--- src/rtl/int_ctrl_pkg.sv ---
// Shared constants for the int_ctrl interrupt controller: source count,
// register word addresses, COMPARE reset value and the Int line folding.
package int_ctrl_pkg;

  localparam int NUM_SRC = 8;
  localparam int NUM_INT = 5;

  localparam logic [2:0] ADDR_PENDING = 3'd0;
  localparam logic [2:0] ADDR_MASK    = 3'd1;
  localparam logic [2:0] ADDR_MODE    = 3'd2;
  localparam logic [2:0] ADDR_COUNT   = 3'd4;
  localparam logic [2:0] ADDR_COMPARE = 3'd5;

  localparam logic [31:0] COMPARE_RST = 32'hFFFF_FFFF;

  // Pairs of masked sources share one CPU line; bit 8 (timer) drives line 4 unmasked.
  function automatic logic [NUM_INT-1:0] int_lines(input logic [8:0] pend,
                                                   input logic [7:0] mask);
    logic [NUM_INT-1:0] lines;
    for (int k = 0; k < 4; k++) begin
      lines[k] = |(pend[2*k +: 2] & mask[2*k +: 2]);
    end
    lines[4] = pend[8];
    return lines;
  endfunction

endpackage

--- src/rtl/int_ctrl_sync.sv ---
// irq_sync: two-flop synchronizer for one asynchronous request plus a
// rising-edge detector on the synchronized value. The edge history always
// runs, independent of the source mode, so mode changes never fake an edge.
module irq_sync (
  input  logic clock,
  input  logic reset,
  input  logic irq_async,
  output logic level,
  output logic rise
);

  logic s1_q, s1_d;
  logic s2_q, s2_d;
  logic hist_q, hist_d;

  // Next-state: shift the request through the synchronizer and history.
  always_comb begin
    s1_d   = irq_async;
    s2_d   = s1_q;
    hist_d = s2_q;
  end

  // State registers; reset discards anything in flight.
  always_ff @(posedge clock or posedge reset) begin
    if (reset) begin
      s1_q   <= 1'b0;
      s2_q   <= 1'b0;
      hist_q <= 1'b0;
    end else begin
      s1_q   <= s1_d;
      s2_q   <= s2_d;
      hist_q <= hist_d;
    end
  end

  assign level = s2_q;
  assign rise  = s2_q & ~hist_q;

endmodule

--- src/rtl/int_ctrl.sv ---
// int_ctrl: 8-source interrupt controller with PENDING/MASK/MODE registers
// and registered CPU lines Int[4:0]. Optional COUNT/COMPARE timer on
// PENDING[8]/Int[4] is built only when macro INT_CTRL_TIMER_EN is defined.
module int_ctrl
  import int_ctrl_pkg::*;
(
  input  logic                 clock,
  input  logic                 reset,
  input  logic [NUM_SRC-1:0]   irq_in,
  input  logic                 bus_sel,
  input  logic                 bus_we,
  input  logic [2:0]           bus_addr,
  input  logic [31:0]          bus_wdata,
  output logic [31:0]          bus_rdata,
  output logic [NUM_INT-1:0]   Int
);

  logic [NUM_SRC-1:0] sync_lvl;
  logic [NUM_SRC-1:0] sync_rise;

  for (genvar i = 0; i < NUM_SRC; i++) begin : g_sync
    irq_sync u_sync (
      .clock     (clock),
      .reset     (reset),
      .irq_async (irq_in[i]),
      .level     (sync_lvl[i]),
      .rise      (sync_rise[i])
    );
  end

  logic               wr;
  logic               rd;
  logic [8:0]         w1c;
  logic [8:0]         pending_q, pending_d;
  logic [7:0]         mask_q, mask_d;
  logic [7:0]         mode_q, mode_d;
  logic [NUM_INT-1:0] int_q, int_d;
  logic [31:0]        rdata;

  assign wr  = bus_sel & bus_we;
  assign rd  = bus_sel & ~bus_we;
  assign w1c = (wr && bus_addr == ADDR_PENDING) ? bus_wdata[8:0] : 9'd0;

`ifdef INT_CTRL_TIMER_EN
  logic [31:0] count_q, count_d;
  logic [31:0] compare_q, compare_d;
  logic        compare_wr;

  assign compare_wr = wr && bus_addr == ADDR_COMPARE;
`else
  logic unused_ok;
  assign unused_ok = ^{bus_wdata[31:9], w1c[8]};
`endif

  // Next-state for pending/mask/mode/Int (and timer); edge set beats W1C clear.
  always_comb begin
    pending_d = pending_q;
    mask_d    = (wr && bus_addr == ADDR_MASK) ? bus_wdata[7:0] : mask_q;
    mode_d    = (wr && bus_addr == ADDR_MODE) ? bus_wdata[7:0] : mode_q;
    for (int i = 0; i < NUM_SRC; i++) begin
      if (mode_q[i]) pending_d[i] = (pending_q[i] & ~w1c[i]) | sync_rise[i];
      else           pending_d[i] = sync_lvl[i];
    end
`ifdef INT_CTRL_TIMER_EN
    count_d      = (wr && bus_addr == ADDR_COUNT) ? bus_wdata : count_q + 32'd1;
    compare_d    = compare_wr ? bus_wdata : compare_q;
    pending_d[8] = (pending_q[8] & ~w1c[8] & ~compare_wr) | (count_q == compare_q);
`else
    pending_d[8] = 1'b0;
`endif
    int_d = int_lines(pending_q, mask_q);
  end

  // Register file and Int lines; everything clears asynchronously.
  always_ff @(posedge clock or posedge reset) begin
    if (reset) begin
      pending_q <= '0;
      mask_q    <= '0;
      mode_q    <= '0;
      int_q     <= '0;
`ifdef INT_CTRL_TIMER_EN
      count_q   <= '0;
      compare_q <= COMPARE_RST;
`endif
    end else begin
      pending_q <= pending_d;
      mask_q    <= mask_d;
      mode_q    <= mode_d;
      int_q     <= int_d;
`ifdef INT_CTRL_TIMER_EN
      count_q   <= count_d;
      compare_q <= compare_d;
`endif
    end
  end

  // Combinational read mux; zero when idle, writing, in reset or reserved.
  always_comb begin
    rdata = 32'd0;
    if (rd && !reset) begin
      case (bus_addr)
        ADDR_PENDING: rdata = {23'd0, pending_q};
        ADDR_MASK:    rdata = {24'd0, mask_q};
        ADDR_MODE:    rdata = {24'd0, mode_q};
`ifdef INT_CTRL_TIMER_EN
        ADDR_COUNT:   rdata = count_q;
        ADDR_COMPARE: rdata = compare_q;
`endif
        default:      rdata = 32'd0;
      endcase
    end
  end

  assign bus_rdata = rdata;
  assign Int       = int_q;

endmodule

--- config.mk ---
export PLATFORM = asap7
export DESIGN_NAME = int_ctrl
export DESIGN_NICKNAME = d
export VERILOG_FILES = /design/src/rtl/int_ctrl_pkg.sv /design/src/rtl/int_ctrl_sync.sv /design/src/rtl/int_ctrl.sv
export SDC_FILE = /design/constraint.sdc
export NUM_CORES = 1
export LEC_CHECK = 0
export BUFFER_PORTS_ARGS = -buffer_cell BUFx2_ASAP7_75t_R
export CORE_UTILIZATION = 40
export CORNER = BC
export DETAILED_ROUTE_END_ITERATION = 12
export MAX_ROUTING_LAYER = M5
export PLACE_DENSITY = 0.76
export SKIP_CTS_REPAIR_TIMING = 1
export SYNTH_ARGS = -nofsm -noshare
export SYNTH_HDL_FRONTEND = slang
export SYNTH_SLANG_ARGS = --single-unit
--- constraint.sdc ---
# times in ps, capacitances in fF
create_clock -name clock -period 213 [get_ports clock]
set_input_delay 21.3 -clock clock [delete_from_list [all_inputs] [get_ports clock]]
set_output_delay 21.3 -clock clock [all_outputs]
set_load 5 [all_outputs]
Word level (Yosys, flattened, before mapping)
Cells that the tools add are included.
{"block": "classes", "muxes": 11, "n_bitwise": 47, "n_eq_ne": 2, "reduce_logical": 10}
{"op": "8-bit case mux with 3 select lines", "n": 1}
{"op": "1-bit bitwise AND", "n": 18}
{"op": "1-bit NOT", "n": 17}
{"op": "8-bit 2-to-1 mux", "n": 2}
{"op": "2-bit bitwise AND", "n": 4}
{"op": "1-bit 2-to-1 mux", "n": 8}
{"op": "1-bit bitwise OR", "n": 8}
{"op": "2-bit OR reduction", "n": 4}
{"op": "1-bit logical AND", "n": 4}
{"op": "3-bit by 1-bit == test with 1-bit output, second input constant", "n": 1}
{"op": "3-bit by 2-bit == test with 1-bit output, second input constant", "n": 1}
{"op": "3-bit logical NOT", "n": 1}
{"op": "1-bit logical NOT", "n": 1}
{"block": "word_totals", "word_cells": 98, "output_inout_bits": 37, "in_bits": 47, "register_bits": 52}

Depth between registers and ports, before layout
Gate-level depths: netlist (run 1).
{"block": "depth", "depth_word": 7, "mapped_depth": 5, "depth_no_buf": 3}

By module
A second synthesis (run 1) with hierarchy kept.
{"block": "hier_totals", "hier_cells": 276, "hier_area_um2": 38.360}
{"mod": "int_ctrl", "seq_area_each_um2": 10.614, "area_each_um2": 26.346, "cells_each": 212, "instances": 1}
{"mod": "irq_sync", "seq_area_each_um2": 1.137, "area_each_um2": 1.502, "cells_each": 8, "instances": 8}

Worst setup path after synthesis (run 1)
Ideal clock, no wire load.
{"block": "synth_timing", "kind": "in2out", "from": "input reset", "to": "output bus_rdata[0]", "path_slack_ps": -22.8, "required_ps": 191.7, "stages": 3, "arrival_ps": 214.5, "n_path_buf": 0, "cell_sequence": "INVx1 > AND4x2 > OA21x2"}
{"block": "synth_via", "elab_chain_len": 3}
{"element": "from (decl)", "line_no": "int_ctrl.sv:8", "text": "input logic reset,"}
{"element": "1-bit logical NOT (no line)"}
{"element": "1-bit logical AND", "line_no": "int_ctrl.sv:100", "text": "if (rd && !reset) begin"}
{"element": "8-bit 2-to-1 mux", "line_no": "int_ctrl.sv:100"}
{"element": "to (decl)", "line_no": "int_ctrl.sv:14", "text": "output logic [31:0] bus_rdata,"}
Every way passes these cells.

Worst setup path after layout (run 1)
{"block": "layout_timing", "from": "register mask_q[6]", "to": "output bus_rdata[6]"}
{"block": "layout_via", "elab_chain_len": 2}
{"element": "from (decl)", "line_no": "int_ctrl.sv:35", "text": "logic [7:0] mask_q, mask_d;"}
{"element": "from (signal assigned)", "line_no": "int_ctrl.sv:87", "text": "mask_q <= mask_d;"}
{"element": "8-bit case mux with 3 select lines", "line_no": "int_ctrl.sv:101", "text": "case (bus_addr)"}
{"element": "8-bit 2-to-1 mux", "line_no": "int_ctrl.sv:100"}
Every way passes these cells.

==> run summary, run 1 <==
outcome: finished clean
crit path cell chain: NAND2x1 -> OA211x2 -> OA21x2 -> BUFx2
clock network power share: 0.225
Arrival @ worst endpoint: 172 ps
initial drt markers: 76
Int Power: 0.555 mW
DRC errors left: 0
pre-CTS setup slack: 47.1 ps
chip height: 11.4 µm
port bufs: 34
Required @ worst endpoint: 192 ps
# IOs: 84
RSZ-0062 raised after global routing: false
final worst slack: 19.9 ps
critical path launch point type: flip-flop
die area: 129 µm²
Final Hold Fails: 0
net switching power: 0.281 mW
internal reg-to-reg setup slack: 120 ps
total number of vias: 2400
CP Class: reg -> out
most instantiated cells after synthesis: 52 x DFFASRHQNx1, 48 x INVx1, 30 x BUFx2
final-stage net count: 392
cell taking the most area after synthesis: DFFASRHQNx1
Placer Congestion: 0.595
Top FF cell, synth: DFFASRHQNx1
GRT overflow: 0
Critical-path top delay cell: DFFASRHQNx1
Area Growth Syn to Fin: 22.1%
wire length on M2: 225 µm
Crit path max-delay family: flip-flops
largest net degree at the start of global routing: 53
Distinct cells, synth: 24
H-tree Lvls: 2
GR Util M3: 0.126
Sink Count: 52
M4 Track Usage GR: 0.0211
Sw Share: 0.336
Pre-antenna DRT Iters: 4
Pleak: 17.9 nW
maximum vdd drop: 4.77 mV
Final Critical Period: 193 ps
# diodes: 0
final design area excluding fillers: 42.9 µm²
Skew-Pair Late Insertion Delay: 42 ps
Rows: 34
most numerous cell in the Yosys netlist: DFFASRHQNx1
Clock Skews: 4.28 ps
Logic pwr share: 0.258
RR Endpoint: pending_q[2]$_DFF_PP0_
most congested layer reported by global routing: M2
crit-path max FO: 3
remaining antenna violation count after routing: 0
Initial Utilization: 0.410
HP Class: in -> reg
R2R Path Start: pending_q[2]$_DFF_PP0_
number of CTS-inserted buffers: 5
Worst Setup SP: mask_q[6]$_DFFE_PP0P_
top cell type's share of synthesized area: 0.561
P per Cell Area: 19400 nW/µm²
Routed WL per cell: 1.57 µm
fin crit share: 0.907
CP Depth: 4
Max Cap Violations: 0
sequential share of the synthesized area: 0.561
routing usage on M2: 0.131
wire length of the first global-routing pass: 1010 µm
Worst Reg-to-Reg Cells: 2
DP Area: 40.4 µm²
worst slew pin tran: 112 ps
Global Route Usage Sum: 0.0806
largest stage delay on the critical path: 57 ps
Netlist Area Pre-Place: 35.2 µm²
Clock Path Buffers: 2
Reg power frac: 0.518
Cells after Synth: 237
CTS root buf: BUFx2
CP Capture Point: bus_rdata[6]
CP Buf/Inv Count: 1
CTS tree: built
fin. max-slew vios: 0
Crit. End Element: output pin
Rel. slew slack: 0.651
Mean Syn Cell Area: 0.148 µm²
CTS clk-pin slew, worst paths: 34 ps
vias in the first global route: 2251
fraction of layout cells with a size suffix above 1: 0.312
Synth area leaders: DFFASRHQNx1 56%, BUFx2 6.2%, INVx1 6.0%
Yosys warnings: 1
post-DP HPWL: 454 µm
Post-synth ARST share: 1.00
Avg Vias per Cell: 5.80
TNS Setup: 0 ps
Final setup viols: 0
drt total wl: 649 µm
post-synthesis register bit count: 52
die span in x: 11.4 µm
M3 WL post-DR: 321 µm
WL M4: 63 µm
Max Fclk: 5180 MHz
core area: 85.8 µm²
routing by layer:
layer,share of wire,vias to the layer above
M6,0,0
M2,0.35,1290
M4,0.097,45
M1,-,904
M3,0.49,161
M5,0.060,0
M7,0,-
registers in the layout, summed over array words and instances (netlist names):
signal and flops:
mask_q 8, mode_q 8, pending_q 8, g_sync.u_sync.hist_q 8
g_sync.u_sync.s1_q 8, Int 4, g_sync.u_sync.level 8
power groups by stage:
stage          sequential, mW  combinational [mW]  clock (mW)
3_5_place_dp            0.442               0.204           0
4_1_cts                 0.433               0.205       0.191
5_1_grt                 0.436               0.226       0.198
3_3_place_gp            0.441               0.202           0
6_report                0.432               0.215       0.188
2_1_floorplan           0.438               0.181           0
layout by cell type, fill, tap and decap left out:
cell type | synthesis | final
AND3x1 | 8 | 8
TIEHIx1 | 1 | 52
OA21x2 | 16 | 16
AND2x2 | 1 | 1
AND4x2 | 2 | 2
INVx2 | 1 | 2
OR3x1 | 1 | 1
AOI21x1 | 8 | 8
BUFx12 | 0 | 1
AND4x1 | 8 | 8
OA211x2 | 8 | 8
NAND2x1 | 8 | 8
AO32x1 | 8 | 8
BUFx3 | 2 | 2
INVx1 | 48 | 47
OAI22x1 | 4 | 4
OR4x1 | 8 | 8
OR5x1 | 8 | 8
NAND2x2 | 1 | 1
OR2x2 | 9 | 9
NOR2x1 | 1 | 1
BUFx2 | 30 | 64
DFFASRHQNx1 | 52 | 52
INVx3 | 0 | 1
BUFx6f | 3 | 1
TIELOx1 | 1 | 25
cells by family (layout without fill, tap and decap cells):
family | Yosys count | after routing | synth area share
AOI/OAI and AO/OA | 44 | 44 | 0.143
buffers and inverters | 84 | 118 | 0.141
other | 2 | 77 | 0.00249
DFF | 52 | 52 | 0.561
and+or+nand+nor | 55 | 55 | 0.153
final cells by class:
cell class                      instances  area [µm²]
Clock buffer                            7       0.671
Clock inverter                          1      0.0729
Fill cell                             470        42.8
Inverter                               49        2.17
Multi-Input combinational cell         99        10.4
Sequential cell                        52        19.7
Tap cell                               68        1.98
Tie cell                               77        3.37
Timing Repair Buffer                   61        4.55
worst min-delay path by stage:
stage                      start                         endpoint  slack, ps  cells after the start
floorplan              irq_in[0]  g_sync[0].u_sync.s1_q$_DFF_PP0_         11                      0
global placement       irq_in[7]  g_sync[7].u_sync.s1_q$_DFF_PP0_         22                      1
detailed placement     irq_in[1]  g_sync[1].u_sync.s1_q$_DFF_PP0_         22                      1
CTS                    irq_in[0]  g_sync[0].u_sync.s1_q$_DFF_PP0_        -27                      1
global route        bus_wdata[6]            mask_q[6]$_DFFE_PP0P_          5                      4
finish              bus_wdata[3]            mask_q[3]$_DFFE_PP0P_          7                      4
per-stage QoR:
step,std cells,hold slack [ps],util,total power [mW]
after global placement,382,22.3,0.472,0.643
after detailed placement,382,22.4,0.472,0.647
after global routing,414,5.35,0.501,0.860
after floorplan,312,11.3,-,0.619
after CTS,390,-26.8,0.480,0.828
final,414,7.04,0.501,0.835
worst register-to-register path: cells and delay by family, from the launching register on:
family	cells	stage delay, ps
buf+inv	1	12
compound gates	1	19
flops	1	52
(Power assumes the default switching activity.)
==> inputs of run 2 (changes only) <==
--- a/config.mk
+++ b/config.mk
@@ -6,11 +6,12 @@
 export NUM_CORES = 1
 export LEC_CHECK = 0
 export BUFFER_PORTS_ARGS = -buffer_cell BUFx2_ASAP7_75t_R
-export CORE_UTILIZATION = 40
+export CORE_UTILIZATION = 47
 export CORNER = BC
+export CTS_CLUSTER_SIZE = 8
 export DETAILED_ROUTE_END_ITERATION = 12
 export MAX_ROUTING_LAYER = M5
-export PLACE_DENSITY = 0.76
+export PLACE_DENSITY = 0.85
 export SKIP_CTS_REPAIR_TIMING = 1
 export SYNTH_ARGS = -nofsm -noshare
 export SYNTH_HDL_FRONTEND = slang
==> run summary, run 2 (synthesized netlist as in run 1, its figures left out) <==
outcome: finished clean (unchanged)
final-stage net count: 392 (unchanged)
WL M4: 67 µm (was 63 µm)
DRC errors left: 0 (unchanged)
Required @ worst endpoint: 192 ps (about the same)
Final Hold Fails: 0 (unchanged)
net switching power: 0.280 mW (was 0.281 mW)
Routed WL per cell: 1.57 µm (about the same)
Sink Count: 52 (unchanged)
port bufs: 34 (unchanged)
Final setup viols: 0 (unchanged)
Multi-input gate area: 10.4 µm² (unchanged)
number of CTS-inserted buffers: 5 (unchanged)
chip height: 10.7 µm (was 11.4 µm)
die span in x: 10.7 µm (was 11.4 µm)
post-DP HPWL: 445 µm (was 454 µm)
GRT overflow: 0 (unchanged)
Max Cap Violations: 0 (unchanged)
Max Fclk: 5210 MHz (was 5180 MHz)
Pre-antenna DRT Iters: 4 (unchanged)
Rel. slew slack: 0.639 (was 0.651)
register area: 19.7 µm² (unchanged)
crit path cell chain: NAND2x1 -> OA211x2 -> OA21x2 -> BUFx2 (unchanged)
drt total wl: 640 µm (was 649 µm)
Area Growth Syn to Fin: 21.6% (was 22.1%)
total power: 0.834 mW (was 0.835 mW)
Critical-path top delay cell: DFFASRHQNx1 (unchanged)
Placer Congestion: 0.587 (was 0.595)
fraction of layout cells with a size suffix above 1: 0.312 (unchanged)
Sw Share: 0.335 (was 0.336)
H-tree Lvls: 2 (unchanged)
most frequent cells in the layout: 64 x BUFx2, 52 x DFFASRHQNx1, 52 x TIEHIx1, 47 x INVx1, 25 x TIELOx1 (unchanged)
CP Class: reg -> out (unchanged)
largest stage delay on the critical path: 57 ps (about the same)
clock network power share: 0.224 (was 0.225)
commonest non-fill, non-tap cell in the layout: BUFx2 (unchanged)
CTS clk-pin slew, worst paths: 34 ps (about the same)
critical path launch point type: flip-flop (unchanged)
remaining antenna violation count after routing: 0 (unchanged)
fin. max-slew vios: 0 (unchanged)
initial drt markers: 82 (was 76)
total number of vias: 2429 (was 2400)
# diodes: 0 (unchanged)
CP Buf/Inv Count: 1 (unchanged)
P per Cell Area: 19500 nW/µm² (was 19400 nW/µm²)
M3 WL post-DR: 315 µm (was 321 µm)
CTS tree: built (unchanged)
die area: 113 µm² (was 129 µm²)
Clock Path Buffers: 2 (unchanged)
TNS Setup: 0 ps (unchanged)
Pleak: 17.9 nW (unchanged)
Min Hold Slack: 6.29 ps (was 7.04 ps)
Crit. End Element: output pin (unchanged)
Filler cells: 386 (was 470)
Final Util: 0.595 (was 0.501)
fin crit share: 0.902 (was 0.907)
top layer used by detailed routing: M5 (unchanged)
Skew-Pair Late Insertion Delay: 42 ps (about the same)
RSZ-0062 raised after global routing: false (unchanged)
Avg Vias per Cell: 5.95 (was 5.80)
wire length of the first global-routing pass: 991 µm (was 1010 µm)
# IOs: 84 (unchanged)
Initial Utilization: 0.489 (was 0.410)
Reg power frac: 0.518 (about the same)
Final Critical Period: 192 ps (was 193 ps)
largest net degree at the start of global routing: 53 (unchanged)
Int Power: 0.555 mW (about the same)
wire length on M2: 226 µm (was 225 µm)
CTS root buf: BUFx2 (unchanged)
Arrival @ worst endpoint: 171 ps (was 172 ps)
core area: 71.9 µm² (was 85.8 µm²)
HP Class: in -> reg (unchanged)
Clock Skews: 3.35 ps (was 4.28 ps)
maximum vdd drop: 4.32 mV (was 4.77 mV)
Logic pwr share: 0.258 (about the same)
Global Route Usage Sum: 0.0907 (was 0.0806)
vias in the first global route: 2193 (was 2251)
Crit path max-delay family: flip-flops (unchanged)
Rows: 31 (was 34)
worst slew pin tran: 115 ps (was 112 ps)
crit-path max FO: 3 (unchanged)
==> run 2: per-stage QoR <==
| stage | setup slack (ps) | cells | instance area, µm² |
|---|---|---|---|
| after global routing | 14.1 | 408 | 42.8 |
| after floorplan | 41.4 | 312 | 38.5 |
| final | 20.9 | 408 | 42.8 |
| after detailed placement | 41.5 | 376 | 40.3 |
| after global placement | 42.2 | 376 | 40.3 |
| after CTS | 20.1 | 384 | 41.0 |
==> run 2: layer usage <==
| layer | global-route usage | up-vias |
|---|---|---|
| M7 | - | - |
| M6 | - | 0 |
| M5 | 0.0285 | 0 |
| M4 | 0.0227 | 36 |
| M3 | 0.134 | 178 |
| M2 | 0.158 | 1311 |
| M1 | - | 904 |
==> run 2: power by group through the flow <==
stage,combinational [mW],clock (mW),sequential [mW]
after floorplan,0.181,0,0.438
after global placement,0.201,0,0.441
after detailed placement,0.204,0,0.442
after CTS,0.204,0.190,0.432
after global routing,0.225,0.199,0.436
final,0.215,0.187,0.432
==> run 2: path summary, 6_finish.rpt <==
| check | start | endpoint | slack (ps) | cells after the start |
|---|---|---|---|---|
| min in group asynchronous | reset | mode_q[6]$_DFFE_PP0P_ | 13 | 3 |
| worst min-delay path | bus_wdata[0] | mask_q[0]$_DFFE_PP0P_ | 6 | 4 |
| worst min register to register | g_sync[3].u_sync.s1_q$_DFF_PP0_ | g_sync[3].u_sync.level$_DFF_PP0_ | 27 | 1 |
| max in group asynchronous | reset | pending_q[7]$_DFF_PP0_ | 172 | 3 |
| worst max register to register | pending_q[0]$_DFF_PP0_ | pending_q[0]$_DFF_PP0_ | 120 | 2 |
| worst max-delay path | mask_q[1]$_DFFE_PP0P_ | bus_rdata[1] | 21 | 4 |
==> run 2: area by class of cell <==
class,instances,area share
Clock buffer,7,0.0157
Clock inverter,1,0.00170
Inverter,49,0.0508
Multi-Input combinational cell,99,0.243
Sequential cell,52,0.461
Tap cell,62,0.0423
Tie cell,77,0.0788
Timing Repair Buffer,61,0.106
==> run 2: tightest hold or removal path: stages <==
cell	delay [ps]
BUFx2	11
INVx1	6
AND4x1	20
AOI21x1	6
==> inputs of run 3 (changes only) <==
--- a/config.mk
+++ b/config.mk
@@ -12,6 +12,7 @@
 export DETAILED_ROUTE_END_ITERATION = 12
 export MAX_ROUTING_LAYER = M5
 export PLACE_DENSITY = 0.85
+export REMOVE_ABC_BUFFERS = 1
 export SKIP_CTS_REPAIR_TIMING = 1
 export SYNTH_ARGS = -nofsm -noshare
 export SYNTH_HDL_FRONTEND = slang
==> run summary, run 3 (synthesized netlist as in run 1, its figures left out) <==
worst hold path depth: 4 (unchanged)
port bufs: 34 (unchanged)
CTS clk-pin slew, worst paths: 30 ps (was 34 ps)
wire length of the first global-routing pass: 988 µm (was 991 µm)
outcome: finished clean (unchanged)
Rows: 31 (unchanged)
CTS root buf: BUFx2 (unchanged)
largest stage delay on the critical path: 57 ps (about the same)
DRC errors left: 0 (unchanged)
Pleak: 17.5 nW (was 17.9 nW)
DP Area: 40.2 µm² (was 40.3 µm²)
crit-path max FO: 3 (unchanged)
Initial Utilization: 0.489 (unchanged)
die area: 113 µm² (unchanged)
vias in the first global route: 2168 (was 2193)
fraction of layout cells with a size suffix above 1: 0.303 (was 0.312)
H-tree Lvls: 2 (unchanged)
internal reg-to-reg setup slack: 121 ps (was 120 ps)
critical path launch point type: flip-flop (unchanged)
CP Class: reg -> out (unchanged)
Global Route Usage Sum: 0.0884 (was 0.0907)
number of CTS-inserted buffers: 5 (unchanged)
Clock Skews: 3.24 ps (was 3.35 ps)
Area Growth Syn to Fin: 20.3% (was 21.6%)
Crit. End Element: output pin (unchanged)
pre-CTS setup slack: 29.6 ps (was 41.5 ps)
P per Cell Area: 18500 nW/µm² (was 19500 nW/µm²)
largest net degree at the start of global routing: 53 (unchanged)
Avg Vias per Cell: 5.95 (about the same)
GRT overflow: 0 (unchanged)
Pre-antenna DRT Iters: 3 (was 4)
Max Fclk: 5180 MHz (was 5210 MHz)
worst slew pin tran: 118 ps (was 115 ps)
Critical-path top delay cell: DFFASRHQNx1 (unchanged)
chip height: 10.7 µm (unchanged)
# IOs: 84 (unchanged)
Final Util: 0.589 (was 0.595)
Final Critical Period: 193 ps (was 192 ps)
R2R Path Start: pending_q[2]$_DFF_PP0_ (was pending_q[0]$_DFF_PP0_)
maximum vdd drop: 3.79 mV (was 4.32 mV)
total number of vias: 2410 (was 2429)
Hold Startpoint: bus_wdata[5] (was bus_wdata[0])
Routed WL per cell: 1.56 µm (was 1.57 µm)
final worst slack: 20.0 ps (was 20.9 ps)
final-stage net count: 392 (unchanged)
Min Hold Slack: 9.16 ps (was 6.29 ps)
Final Hold Fails: 0 (unchanged)
# diodes: 0 (unchanged)
commonest non-fill, non-tap cell in the layout: BUFx2 (unchanged)
CTS tree: built (unchanged)
Final setup viols: 0 (unchanged)
remaining antenna violation count after routing: 0 (unchanged)
Skew-Pair Late Insertion Delay: 40 ps (was 42 ps)
fin crit share: 0.906 (was 0.902)
total power: 0.783 mW (was 0.834 mW)
Worst Reg-to-Reg Cells: 2 (unchanged)
final design area excluding fillers: 42.3 µm² (was 42.8 µm²)
RSZ-0062 raised after global routing: false (unchanged)
post-DP HPWL: 441 µm (was 445 µm)
initial drt markers: 51 (was 82)
HP Class: in -> reg (unchanged)
Sink Count: 52 (unchanged)
most frequent cells in the layout: 63 x BUFx2, 52 x DFFASRHQNx1, 52 x TIEHIx1, 48 x INVx1, 25 x TIELOx1 (was 64 x BUFx2, 52 x DFFASRHQNx1, 52 x TIEHIx1, 47 x INVx1, 25 x TIELOx1)
fin. max-slew vios: 0 (unchanged)
core area: 71.9 µm² (unchanged)
Hold Path End: mask_q[5]$_DFFE_PP0P_ (was mask_q[0]$_DFFE_PP0P_)
Required @ worst endpoint: 192 ps (about the same)
Clock Path Buffers: 2 (unchanged)
RR Endpoint: pending_q[2]$_DFF_PP0_ (was pending_q[0]$_DFF_PP0_)
die span in x: 10.7 µm (unchanged)
Placer Congestion: 0.626 (was 0.587)
drt total wl: 633 µm (was 640 µm)
Arrival @ worst endpoint: 172 ps (was 171 ps)
Rel. slew slack: 0.631 (was 0.639)
Max Cap Violations: 0 (unchanged)
crit path cell chain: NAND2x1 -> OA211x2 -> OA21x2 -> BUFx2 (unchanged)
-- run 3: metrics by stage --
stage                     instances  TNS (ps)
after detailed placement        376         0
after CTS                       381         0
after global routing            405         0
after global placement          376         0
final                           405         0
after floorplan                 277      -182
-- run 3: per-layer routing --
| layer | routed length, µm | share of wire | vias to the layer above | track usage |
|---|---|---|---|---|
| M1 | - | - | 901 | - |
| M2 | 202 | 0.32 | 1289 | 0.141 |
| M3 | 319 | 0.50 | 178 | 0.142 |
| M4 | 75 | 0.12 | 42 | 0.0252 |
| M5 | 36 | 0.057 | 0 | 0.0236 |
| M6 | 0 | 0 | 0 | - |
| M7 | 0 | 0 | - | - |
-- run 3: power by group --
group          switching [mW]  leakage [nW]  internal (mW)  total, mW
Sequential             0.0415          6.28          0.391      0.433
Combinational           0.124          11.0         0.0902      0.214
Clock                   0.104         0.217         0.0323      0.136
Total                   0.269          17.5          0.514      0.783
-- run 3: worst max-delay path by stage --
| stage | from | endpoint | slack (ps) |
|---|---|---|---|
| 2_1_floorplan | reset | bus_rdata[0] | -23 |
| 3_3_place_gp | bus_addr[0] | mask_q[4]$_DFFE_PP0P_ | 33 |
| 3_5_place_dp | bus_addr[0] | mask_q[4]$_DFFE_PP0P_ | 30 |
| 4_1_cts | mask_q[5]$_DFFE_PP0P_ | bus_rdata[5] | 21 |
| 5_1_grt | mask_q[5]$_DFFE_PP0P_ | bus_rdata[5] | 15 |
| 6_report | mask_q[5]$_DFFE_PP0P_ | bus_rdata[5] | 20 |
-- run 3: cell type report --
class | count | area [µm²]
clock buffer | 5 | 0.365
multi-input combinational | 99 | 10.4
inverter | 49 | 2.16
tie | 77 | 3.37
tap | 62 | 1.81
timing repair buffer | 61 | 4.49
fill | 380 | 29.6
sequential | 52 | 19.7
-- run 3: critical path, delay by kind of cell (launching register included) --
family / cells / cell delay, ps
AND/OR/NAND/NOR: 1 / 8
buffers and inverters: 1 / 19
AO/OA/AOI/OAI: 2 / 46
flip-flops: 1 / 57
